## config.mk

```make
export PLATFORM = asap7
export DESIGN_NAME = instruction_sequencer_flat
export DESIGN_NICKNAME = d
export VERILOG_FILES = /design/src/rtl/seq_pkg.sv /design/src/rtl/instruction_sequencer_if.sv /design/src/rtl/instruction_decoder.sv /design/src/rtl/instruction_sequencer.sv /design/src/flat_wrapper.sv
export SDC_FILE = /design/constraint.sdc
export NUM_CORES = 1
export LEC_CHECK = 0
export ABC_AREA = 1
export BUFFER_PORTS_ARGS = -buffer_cell BUFx2_ASAP7_75t_R
export CORE_ASPECT_RATIO = 1.5
export CORE_MARGIN = 1
export CORE_UTILIZATION = 50
export CORNER = TC
export DETAILED_ROUTE_END_ITERATION = 8
export HOLD_SLACK_MARGIN = 3.0
export PLACE_DENSITY = 0.8
export SLEW_MARGIN = 20
export SYNTH_ARGS = -nofsm -noshare
export SYNTH_HDL_FRONTEND = slang
export SYNTH_SLANG_ARGS = --single-unit
```

## constraint.sdc

```tcl
# times in ps, capacitances in fF
create_clock -name clk -period 570 [get_ports clk]
set_clock_uncertainty 15 [all_clocks]
set_input_delay 28.5 -clock clk [delete_from_list [all_inputs] [get_ports clk]]
set_output_delay 28.5 -clock clk [all_outputs]
set_load 0.5 [all_outputs]
```

## src/rtl/seq_pkg.sv

```systemverilog
// Shared encodings for the instruction sequencer and its decoder.
package seq_pkg;

  localparam int unsigned PC_W = 8;
  localparam int unsigned IR_W = 8;
  localparam int unsigned EN_W = 9;
  localparam int unsigned SRC_W = 4;

  localparam logic [IR_W-1:0] NOP_IR = 8'hC8;

  typedef enum logic [1:0] {
    ST_IDLE  = 2'b00,
    ST_RUN   = 2'b01,
    ST_DRAIN = 2'b10
  } state_e;

  // Opcode prefixes (LOAD is ir[7]==0)
  localparam logic       OP_LOAD = 1'b0;
  localparam logic [1:0] OP_MOVE = 2'b10;
  localparam logic [2:0] OP_ALU  = 3'b110;
  localparam logic [3:0] OP_JMP  = 4'hE;
  localparam logic [3:0] OP_JNZ  = 4'hF;

  // reg_en bit indices
  localparam int unsigned EN_X0   = 0;
  localparam int unsigned EN_X1   = 1;
  localparam int unsigned EN_Y0   = 2;
  localparam int unsigned EN_Y1   = 3;
  localparam int unsigned EN_R    = 4;
  localparam int unsigned EN_M    = 5;
  localparam int unsigned EN_I    = 6;
  localparam int unsigned EN_DM   = 7;
  localparam int unsigned EN_OREG = 8;

  // data_bus source codes; 0..7 are x0..dm in dst-code order
  localparam logic [SRC_W-1:0] SRC_NIBBLE = 4'd8;
  localparam logic [SRC_W-1:0] SRC_IPINS  = 4'd9;
  localparam logic [2:0]       DST_I      = 3'd6;
  localparam logic [2:0]       DST_OREG   = 3'd4;

  // Map a 3-bit destination code to its one-hot register enable
  function automatic logic [EN_W-1:0] dst_enable(input logic [2:0] d);
    logic [EN_W-1:0] en;
    en = '0;
    if (d == DST_OREG) en[EN_OREG] = 1'b1;
    else               en[d]       = 1'b1;
    return en;
  endfunction

endpackage

```

## src/rtl/instruction_sequencer_if.sv

```systemverilog
// Program-memory and control-output bundle of the sequencer.
interface instruction_sequencer_if;
  import seq_pkg::*;

  logic                  run;
  logic [IR_W-1:0]       pm_data;
  logic                  r_eq_0;
  logic [PC_W-1:0]       pm_addr;
  logic [PC_W-1:0]       pc;
  logic [IR_W-1:0]       ir;
  logic                  ir_valid;
  logic [1:0]            state;
  logic [3:0]            nibble_ir;
  logic [SRC_W-1:0]      source_sel;
  logic [EN_W-1:0]       reg_en;
  logic                  i_sel;
  logic                  x_sel;
  logic                  y_sel;

  modport master (
    input  run, pm_data, r_eq_0,
    output pm_addr, pc, ir, ir_valid, state,
           nibble_ir, source_sel, reg_en, i_sel, x_sel, y_sel
  );

  modport slave (
    output run, pm_data, r_eq_0,
    input  pm_addr, pc, ir, ir_valid, state,
           nibble_ir, source_sel, reg_en, i_sel, x_sel, y_sel
  );
endinterface

```

## src/rtl/instruction_decoder.sv

```systemverilog
// Combinational decode of the executing instruction into control outputs.
module instruction_decoder
  import seq_pkg::*;
(
  input  logic [IR_W-1:0]  ir,
  input  logic             ir_valid,
  input  logic             r_eq_0,
  output logic [SRC_W-1:0] source_sel,
  output logic [EN_W-1:0]  reg_en,
  output logic             i_sel,
  output logic             x_sel,
  output logic             y_sel,
  output logic [3:0]       nibble_ir,
  output logic             jump_taken,
  output logic [PC_W-1:0]  jump_target
);

  assign jump_target = PC_W'({ir[3:0], 4'h0});

  // Everything is held at zero while ir is not valid
  always_comb begin
    source_sel = '0;
    reg_en     = '0;
    i_sel      = 1'b0;
    x_sel      = 1'b0;
    y_sel      = 1'b0;
    nibble_ir  = '0;
    jump_taken = 1'b0;
    if (ir_valid) begin
      nibble_ir = ir[3:0];
      if (ir[7] == OP_LOAD) begin
        source_sel = SRC_NIBBLE;
        reg_en     = dst_enable(ir[6:4]);
      end else if (ir[7:6] == OP_MOVE) begin
        reg_en     = dst_enable(ir[5:3]);
        source_sel = SRC_W'(ir[2:0]);
        if (ir[2:0] == ir[5:3]) begin
          if (ir[5:3] == DST_I) i_sel      = 1'b1;
          else                  source_sel = SRC_IPINS;
        end
      end else if (ir[7:5] == OP_ALU) begin
        reg_en[EN_R] = 1'b1;
        x_sel        = ir[4];
        y_sel        = ir[3];
      end else if (ir[7:4] == OP_JMP) begin
        jump_taken = 1'b1;
      end else begin
        jump_taken = ~r_eq_0;
      end
    end
  end

endmodule

```

## src/rtl/instruction_sequencer.sv

```systemverilog
// Program sequencer: pc, 2-stage fetch/execute pipeline and run/halt FSM.
module instruction_sequencer
  import seq_pkg::*;
(
  input  logic                    clk,
  input  logic                    sync_reset,
  instruction_sequencer_if.master bus
);

  state_e          state_q, state_d;
  logic [PC_W-1:0] pc_q, pc_d;
  logic [IR_W-1:0] ir_q, ir_d;
  logic            ir_valid_q, ir_valid_d;
  logic            jump_taken;
  logic [PC_W-1:0] jump_target;

  instruction_decoder u_dec (
    .ir          (ir_q),
    .ir_valid    (ir_valid_q),
    .r_eq_0      (bus.r_eq_0),
    .source_sel  (bus.source_sel),
    .reg_en      (bus.reg_en),
    .i_sel       (bus.i_sel),
    .x_sel       (bus.x_sel),
    .y_sel       (bus.y_sel),
    .nibble_ir   (bus.nibble_ir),
    .jump_taken  (jump_taken),
    .jump_target (jump_target)
  );

  // State register
  always_ff @(posedge clk or posedge sync_reset) begin
    if (sync_reset) state_q <= ST_IDLE;
    else            state_q <= state_d;
  end

  // Next state: DRAIN lasts exactly one cycle
  always_comb begin
    state_d = state_q;
    case (state_q)
      ST_IDLE:  if (bus.run) state_d = ST_RUN;
      ST_RUN:   if (!bus.run) state_d = ST_DRAIN;
      ST_DRAIN: state_d = bus.run ? ST_RUN : ST_IDLE;
      default:  state_d = ST_IDLE;
    endcase
  end

  // Pipeline update: taken jump beats fetch; leaving RUN flushes ir
  always_comb begin
    pc_d       = pc_q;
    ir_d       = ir_q;
    ir_valid_d = ir_valid_q;
    if (state_q == ST_RUN) begin
      if (jump_taken) begin
        pc_d       = jump_target;
        ir_d       = NOP_IR;
        ir_valid_d = 1'b0;
      end else if (bus.run) begin
        pc_d       = pc_q + PC_W'(1);
        ir_d       = bus.pm_data;
        ir_valid_d = 1'b1;
      end else begin
        ir_d       = NOP_IR;
        ir_valid_d = 1'b0;
      end
    end else begin
      ir_d       = NOP_IR;
      ir_valid_d = 1'b0;
    end
  end

  // pc / ir registers
  always_ff @(posedge clk or posedge sync_reset) begin
    if (sync_reset) begin
      pc_q       <= '0;
      ir_q       <= NOP_IR;
      ir_valid_q <= 1'b0;
    end else begin
      pc_q       <= pc_d;
      ir_q       <= ir_d;
      ir_valid_q <= ir_valid_d;
    end
  end

  assign bus.pm_addr  = pc_q;
  assign bus.pc       = pc_q;
  assign bus.ir       = ir_q;
  assign bus.ir_valid = ir_valid_q;
  assign bus.state    = 2'(state_q);

endmodule

```

## src/flat_wrapper.sv

```systemverilog
// flat-port wrapper written by rule: the top's interface ports become plain ports
module instruction_sequencer_flat import seq_pkg::*;
  (clk, sync_reset, bus_run, bus_pm_data, bus_r_eq_0, bus_pm_addr, bus_pc, bus_ir, bus_ir_valid, bus_state, bus_nibble_ir, bus_source_sel, bus_reg_en, bus_i_sel, bus_x_sel, bus_y_sel);
  instruction_sequencer_if bus_i ();
  input  logic clk;
  input  logic sync_reset;
  input wire logic [$bits(bus_i.run)-1:0] bus_run;
  input wire logic [$bits(bus_i.pm_data)-1:0] bus_pm_data;
  input wire logic [$bits(bus_i.r_eq_0)-1:0] bus_r_eq_0;
  output wire logic [$bits(bus_i.pm_addr)-1:0] bus_pm_addr;
  output wire logic [$bits(bus_i.pc)-1:0] bus_pc;
  output wire logic [$bits(bus_i.ir)-1:0] bus_ir;
  output wire logic [$bits(bus_i.ir_valid)-1:0] bus_ir_valid;
  output wire logic [$bits(bus_i.state)-1:0] bus_state;
  output wire logic [$bits(bus_i.nibble_ir)-1:0] bus_nibble_ir;
  output wire logic [$bits(bus_i.source_sel)-1:0] bus_source_sel;
  output wire logic [$bits(bus_i.reg_en)-1:0] bus_reg_en;
  output wire logic [$bits(bus_i.i_sel)-1:0] bus_i_sel;
  output wire logic [$bits(bus_i.x_sel)-1:0] bus_x_sel;
  output wire logic [$bits(bus_i.y_sel)-1:0] bus_y_sel;
  assign bus_i.run = bus_run;
  assign bus_i.pm_data = bus_pm_data;
  assign bus_i.r_eq_0 = bus_r_eq_0;
  assign bus_pm_addr = bus_i.pm_addr;
  assign bus_pc = bus_i.pc;
  assign bus_ir = bus_i.ir;
  assign bus_ir_valid = bus_i.ir_valid;
  assign bus_state = bus_i.state;
  assign bus_nibble_ir = bus_i.nibble_ir;
  assign bus_source_sel = bus_i.source_sel;
  assign bus_reg_en = bus_i.reg_en;
  assign bus_i_sel = bus_i.i_sel;
  assign bus_x_sel = bus_i.x_sel;
  assign bus_y_sel = bus_i.y_sel;
  instruction_sequencer u_core (.clk(clk), .sync_reset(sync_reset), .bus(bus_i));
endmodule
```

==> run_results.csv, run 1 <==
group,metric,value,unit
worst_setup_path,cp.arrival,308,ps
logic_synthesis,avgSynthCellArea,0.130,um2
clocking,clk_latency,45,ps
min_path,hp-class,"in -> async",
timing,layout_setup_ws,218,ps
clocking,cts_buffers,3,
final_layout,area_delta_synth_final,31.9,%
drt,postRouteWirelength,426,um
logic_synthesis,ys_warn_count,1,
logic_synthesis,synthDistinctLibCells,34,
worst_setup_path,end_kind,"primary output",
pwr,power,0.114,mW
pwr,switching_share,37.1,%
pwr,irDropWorstVdd,1.70,mV
logic_synthesis,async_flop_share,100,%
pwr,seq_power_share,38.9,%
clocking,postCtsSetupBuffers,0,
pwr,combPwrFrac,44.9,%
worst_setup_path,critPathKind,"reg -> out",
logic_synthesis,synth_top_cell_by_area,"DFFASRHQNx1",
placed_design,hpwl,355,um
clocking,cts_sinks,19,
logic_synthesis,netlist_instances,163,
job,maxCapViolCount,0,
logic_synthesis,ys_ff_latch,19,
pwr,p_leak,22.1,nW
global_routing,grt_pass1_wl,697,um
drt,via_count,1661,
logic_synthesis,synth_most_common_cell,"NOR2x1",
final_layout,antenna_cells,0,
timing,setup_tns,0,ps
drt,drt-initial-drc-count,1,
timing,rsz0062_at_grt,"no",
floorplanning,core-area,41.0,um2
drt,routedWlPerCell,1.41,um
timing,slew_viol_final,0,
drt,dr.pass1.iters,2,
global_routing,grt_pass1_vias,1656,
global_routing,grt.total_usage,7.37,%
timing,finalHoldViolCount,0,
status,outcome,"completed",
logic_synthesis,synth_area_leaders,"DFFASRHQNx1, NOR2x1, NAND2x1",
pwr,p_int,0.0718,mW
timing,worst_pin_slew,169,ps
drt,via_per_inst,5.50,
pwr,p_per_area,4080,nW/um2
timing,hold-worst-slack,2.48,ps
timing,fmax,2840,MHz
worst_setup_path,crit_required,527,ps
placed_design,place_ws,261,ps
clocking,clk_path_buf_depth,2,
placed_design,gp_congestion,0.520,
pwr,p_switching,0.0423,mW
final_layout,nNetsFinal,257,
floorplanning,ioPinCount,59,
logic_synthesis,synth_top_area_share,34.0,%
drt,drc,0,
timing,fin_crit,352,ps
floorplanning,start_util,51.7,%
clocking,cts_tree,"built",
worst_setup_path,rrSetupSlack,256,ps
clocking,cts-root-buf,"BUFx2",
worst_setup_path,cp-start-kind,"flip-flop",
final_layout,drive_gt1_share,47.1,%
global_routing,grt-ovfl-total,0,
clocking,cts_resized,0,
clocking,htree_levels,1,
clocking,path_clk_slew,31,ps
placed_design,portBuffers,58,
pwr,pwr-share-clk,16.2,%
logic_synthesis,syn-cell-area,21.2,um2
logic_synthesis,synth_common_cells,"NOR2x1, DFFASRHQNx1, INVx1, NAND2x1",
floorplanning,die_h,9.97,um
logic_synthesis,synth-seq-area-share,34.0,%
timing,relSlewSlack,47.1,%
timing,period_share,61.7,%
floorplanning,dieArea,72.9,um2
global_routing,grt_max_degree,20,
floorplanning,die_w,7.31,um
drt,antenna_left,0,
logic_synthesis,synth_ff_type,"DFFASRHQNx1",
timing,setup_viol_count_final,0,
worst_setup_path,worstPathMaxFanout,9,
floorplanning,fp-row-count,29,
area by class of cell:
type / count / area [um2]
clock buffers: 4 / 0.292
multi-input cells: 105 / 11.4
inverters: 24 / 1.24
fillers: 216 / 13.1
tie cells: 19 / 0.831
flip-flops and latches: 19 / 7.20
well taps: 58 / 1.69
repair buffers: 73 / 5.32
final timing paths:
check	cells after the start	startpoint	endpoint
max in group asynchronous	2	sync_reset	u_core.bus.ir[7]
worst max-delay path	5	u_core.bus.ir_valid	bus_i_sel
worst min-delay path	2	sync_reset	u_core.bus.pc[2]
worst min register to register	1	u_core.bus.state[1]	u_core.bus.state[1]
min in group clk	3	bus_pm_data[7]	u_core.bus.ir[7]
worst max register to register	4	u_core.bus.ir_valid	u_core.bus.pc[0]
logic make-up (layout without fill, tap and decap cells):
logic type / count (synthesis) / in the layout / synth area share (%)
simple gates: 69 / 69 / 33.2
other cells: 1 / 19 / 0.206
buf+inv: 38 / 101 / 12.1
flops: 19 / 19 / 34.0
xor+xnor: 6 / 6 / 4.54
compound gates: 30 / 30 / 16.0
registers in the layout (all words and copies together), names as in the netlist:
name / flops
u_core.bus.ir: 8
u_core.bus.pc: 8
u_core.bus.state: 2
u_core.bus.ir_valid: 1
metrics by stage:
stage	instances	util, %	area, um2
finish	302	68.1	27.9
global route	302	68.1	27.9
CTS	302	68.1	27.9
detailed placement	283	64.8	26.6
global placement	283	64.8	26.6
floorplan	181	-	22.0
power groups by stage:
stage               logic, mW  clock network [mW]  registers, mW
floorplan              0.0408                   0         0.0432
global placement       0.0492                   0         0.0453
detailed placement     0.0497                   0         0.0453
CTS                    0.0516              0.0188         0.0444
global route           0.0542              0.0199         0.0448
finish                 0.0512              0.0185         0.0444
placed cells by master, fill, tap and decap left out, types with 5 or more instances in the layout:
master / n
NOR2x1: 23
AND2x4: 5
AND2x2: 6
BUFx2: 77
TIEHIx1: 19
NAND2x1: 12
AO21x1: 6
INVx1: 17
DFFASRHQNx1: 19
OAI21x1: 7
INVx2: 5
AND3x1: 9
AOI21x1: 6
what timing repair did:
action	4_1_cts	5_1_grt
setup endpoints to repair	0	0
hold buffers	15	0
endpoints found under the hold margin	9	0
layer usage:
| metal | wire length (um) | vias to the layer above | track usage [%] |
|---|---|---|---|
| M1 | - | 656 | - |
| M2 | 144 | 879 | 13.6 |
| M3 | 225 | 105 | 16.7 |
| M4 | 39 | 21 | 2.67 |
| M5 | 16 | 0 | 2.46 |
| M6 | 0 | 0 | 0 |
| M7 | 0 | - | 0 |
worst max-delay path, cell delays in order, from the launching register on:
cell,delay (ps)
DFFASRHQNx1,111
INVx2,41
NAND2x1,22
NOR2x1,26
AND5x1,45
BUFx2,19
Note: power is estimated with default switching activity, not from simulation.
==> run 2: changes to the inputs <==
Clock period 570 ps to 350 ps, I/O delays scaled along.
==> run_results.csv, run 2 (synthesized netlist as in run 1, its figures left out) <==
group,metric,value,unit
status,outcome,"completed",
drt,wl_m3,224,um
global_routing,use_m4,3.08,%
clocking,clk_path_buf_depth,2,
drt,drc,0,
clocking,cts_sinks,19,
clocking,cts_tree,"built",
timing,period_share,92.6,%
worst_setup_path,end_kind,"primary output",
clocking,cts_resized,0,
floorplanning,start_util,51.7,%
final_layout,layout_common_cells,"BUFx2, NOR2x1, DFFASRHQNx1, TIEHIx1, INVx1",
drt,wl_m2,138,um
global_routing,grt.total_usage,7.44,%
worst_setup_path,crit_buf_inv,1,
timing,finalHoldViolCount,0,
final_layout,area_delta_synth_final,34.3,%
worst_setup_path,cp.arrival,292,ps
global_routing,grt_pass1_wl,703,um
worst_setup_path,crit_required,318,ps
pwr,power,0.187,mW
floorplanning,core-area,41.0,um2
floorplanning,ioPinCount,59,
min_path,hp-class,"in -> reg",
timing,hold-worst-slack,5.01,ps
drt,via_per_inst,5.41,
drt,antenna_left,0,
final_layout,fill_cells,222,
global_routing,grt_util_m2,13.8,%
clocking,htree_levels,1,
placed_design,portBuffers,58,
timing,setup_viol_count_final,0,
timing,rsz0062_at_grt,"no",
final_layout,antenna_cells,0,
floorplanning,die_w,7.31,um
clocking,cts-root-buf,"BUFx2",
clocking,clk_latency,45,ps
clocking,postCtsSetupBuffers,0,
drt,drt-initial-drc-count,29,
timing,slew_viol_final,0,
final_layout,drive_gt1_share,48.4,%
drt,routedWlPerCell,1.39,um
clocking,hold_buffers,16,
worst_setup_path,cp_top_family,"flip-flops",
global_routing,busiest_layer,"M3",
floorplanning,fp-row-count,29,
placed_design,gp_congestion,0.531,
pwr,p_leak,22.9,nW
global_routing,gr-usage-m3,16.4,%
timing,setup_tns,0,ps
worst_setup_path,critPathKind,"reg -> out",
drt,postRouteWirelength,429,um
placed_design,hpwl,361,um
clocking,path_clk_slew,31,ps
global_routing,grt_pass1_vias,1624,
pwr,irDropWorstVdd,2.42,mV
worst_setup_path,cp-start-kind,"flip-flop",
timing,relSlewSlack,48.3,%
drt,dr.pass1.iters,2,
timing,fin_crit,324,ps
global_routing,grt_max_degree,20,
final_layout,nNetsFinal,263,
floorplanning,die_h,9.97,um
worst_setup_path,path_cells,"XNOR2x2 -> NAND3x1 -> AO21x1 -> AND3x1 -> BUFx2",
timing,fmax,3090,MHz
job,maxCapViolCount,0,
drt,via_count,1667,
pwr,p_per_area,6580,nW/um2
floorplanning,dieArea,72.9,um2
drt,m4WireLength,49,um
clocking,cts_buffers,3,
worst_setup_path,critPathMaxStageDelay,94,ps
final_layout,final_common_cell,"BUFx2",
worst_setup_path,slowest_stage,"DFFASRHQNx1",
timing,layout_setup_ws,25.9,ps
placed_design,dp_cells,287,
global_routing,grt-ovfl-total,0,
timing,worst_pin_slew,165,ps
worst_setup_path,worstPathMaxFanout,5,
placed_design,place_ws,55.9,ps
final_layout,stdcell_count,308,
[run 2: changes by cell type in the layout (fill, tap and decap cells not counted)]
cell / before / now
BUFx3: 0 / 4
BUFx2: 77 / 79
[run 2: worst min-delay path: cells and delay by family]
family,cells,cell delay (ps)
buf+inv,3,50
simple gates,1,18
[run 2: final timing paths]
kind,startpoint,endpoint,slack [ps],cells past startpoint
setup / recovery,u_core.bus.ir[4],bus_source_sel[2],26,5
hold / removal,bus_pm_data[0],u_core.bus.ir[0],5,4
setup reg to reg,u_core.bus.ir[4],u_core.bus.pc[0],49,5
hold reg to reg,u_core.bus.state[1],u_core.bus.state[1],58,1
max in group asynchronous,sync_reset,u_core.bus.ir[7],238,3
min in group asynchronous,sync_reset,u_core.bus.pc[5],8,3
[run 2: metal layers]
| metal | up-vias | part of all wire, % |
|---|---|---|
| M1 | 668 | - |
| M2 | 880 | 32 |
| M3 | 95 | 52 |
| M4 | 24 | 11 |
| M5 | 0 | 3.7 |
| M6 | 0 | 0 |
| M7 | - | 0 |
[run 2: where the power goes]
group | switching [mW] | leakage (nW) | internal, mW
clock | 0.0187 | 0.273 | 0.0117
sequential | 0.0103 | 3.11 | 0.0607
combinational | 0.0403 | 19.5 | 0.0454
total | 0.0693 | 22.9 | 0.118
[run 2: stage by stage]
step	cell area (um2)	util, %
2_1_floorplan	22.0	-
3_3_place_gp	26.9	65.6
3_5_place_dp	26.9	65.6
4_1_cts	28.4	69.2
5_1_grt	28.4	69.4
6_report	28.4	69.4
[run 2: cell type report]
type | instances | area [um2] | area share (%)
inverters | 24 | 1.24 | 4.36
well taps | 58 | 1.69 | 5.95
multi-input cells | 105 | 11.4 | 40.0
flip-flops and latches | 19 | 7.20 | 25.3
repair buffers | 79 | 5.82 | 20.5
tie cells | 19 | 0.831 | 2.92
clock buffers | 4 | 0.292 | 1.03
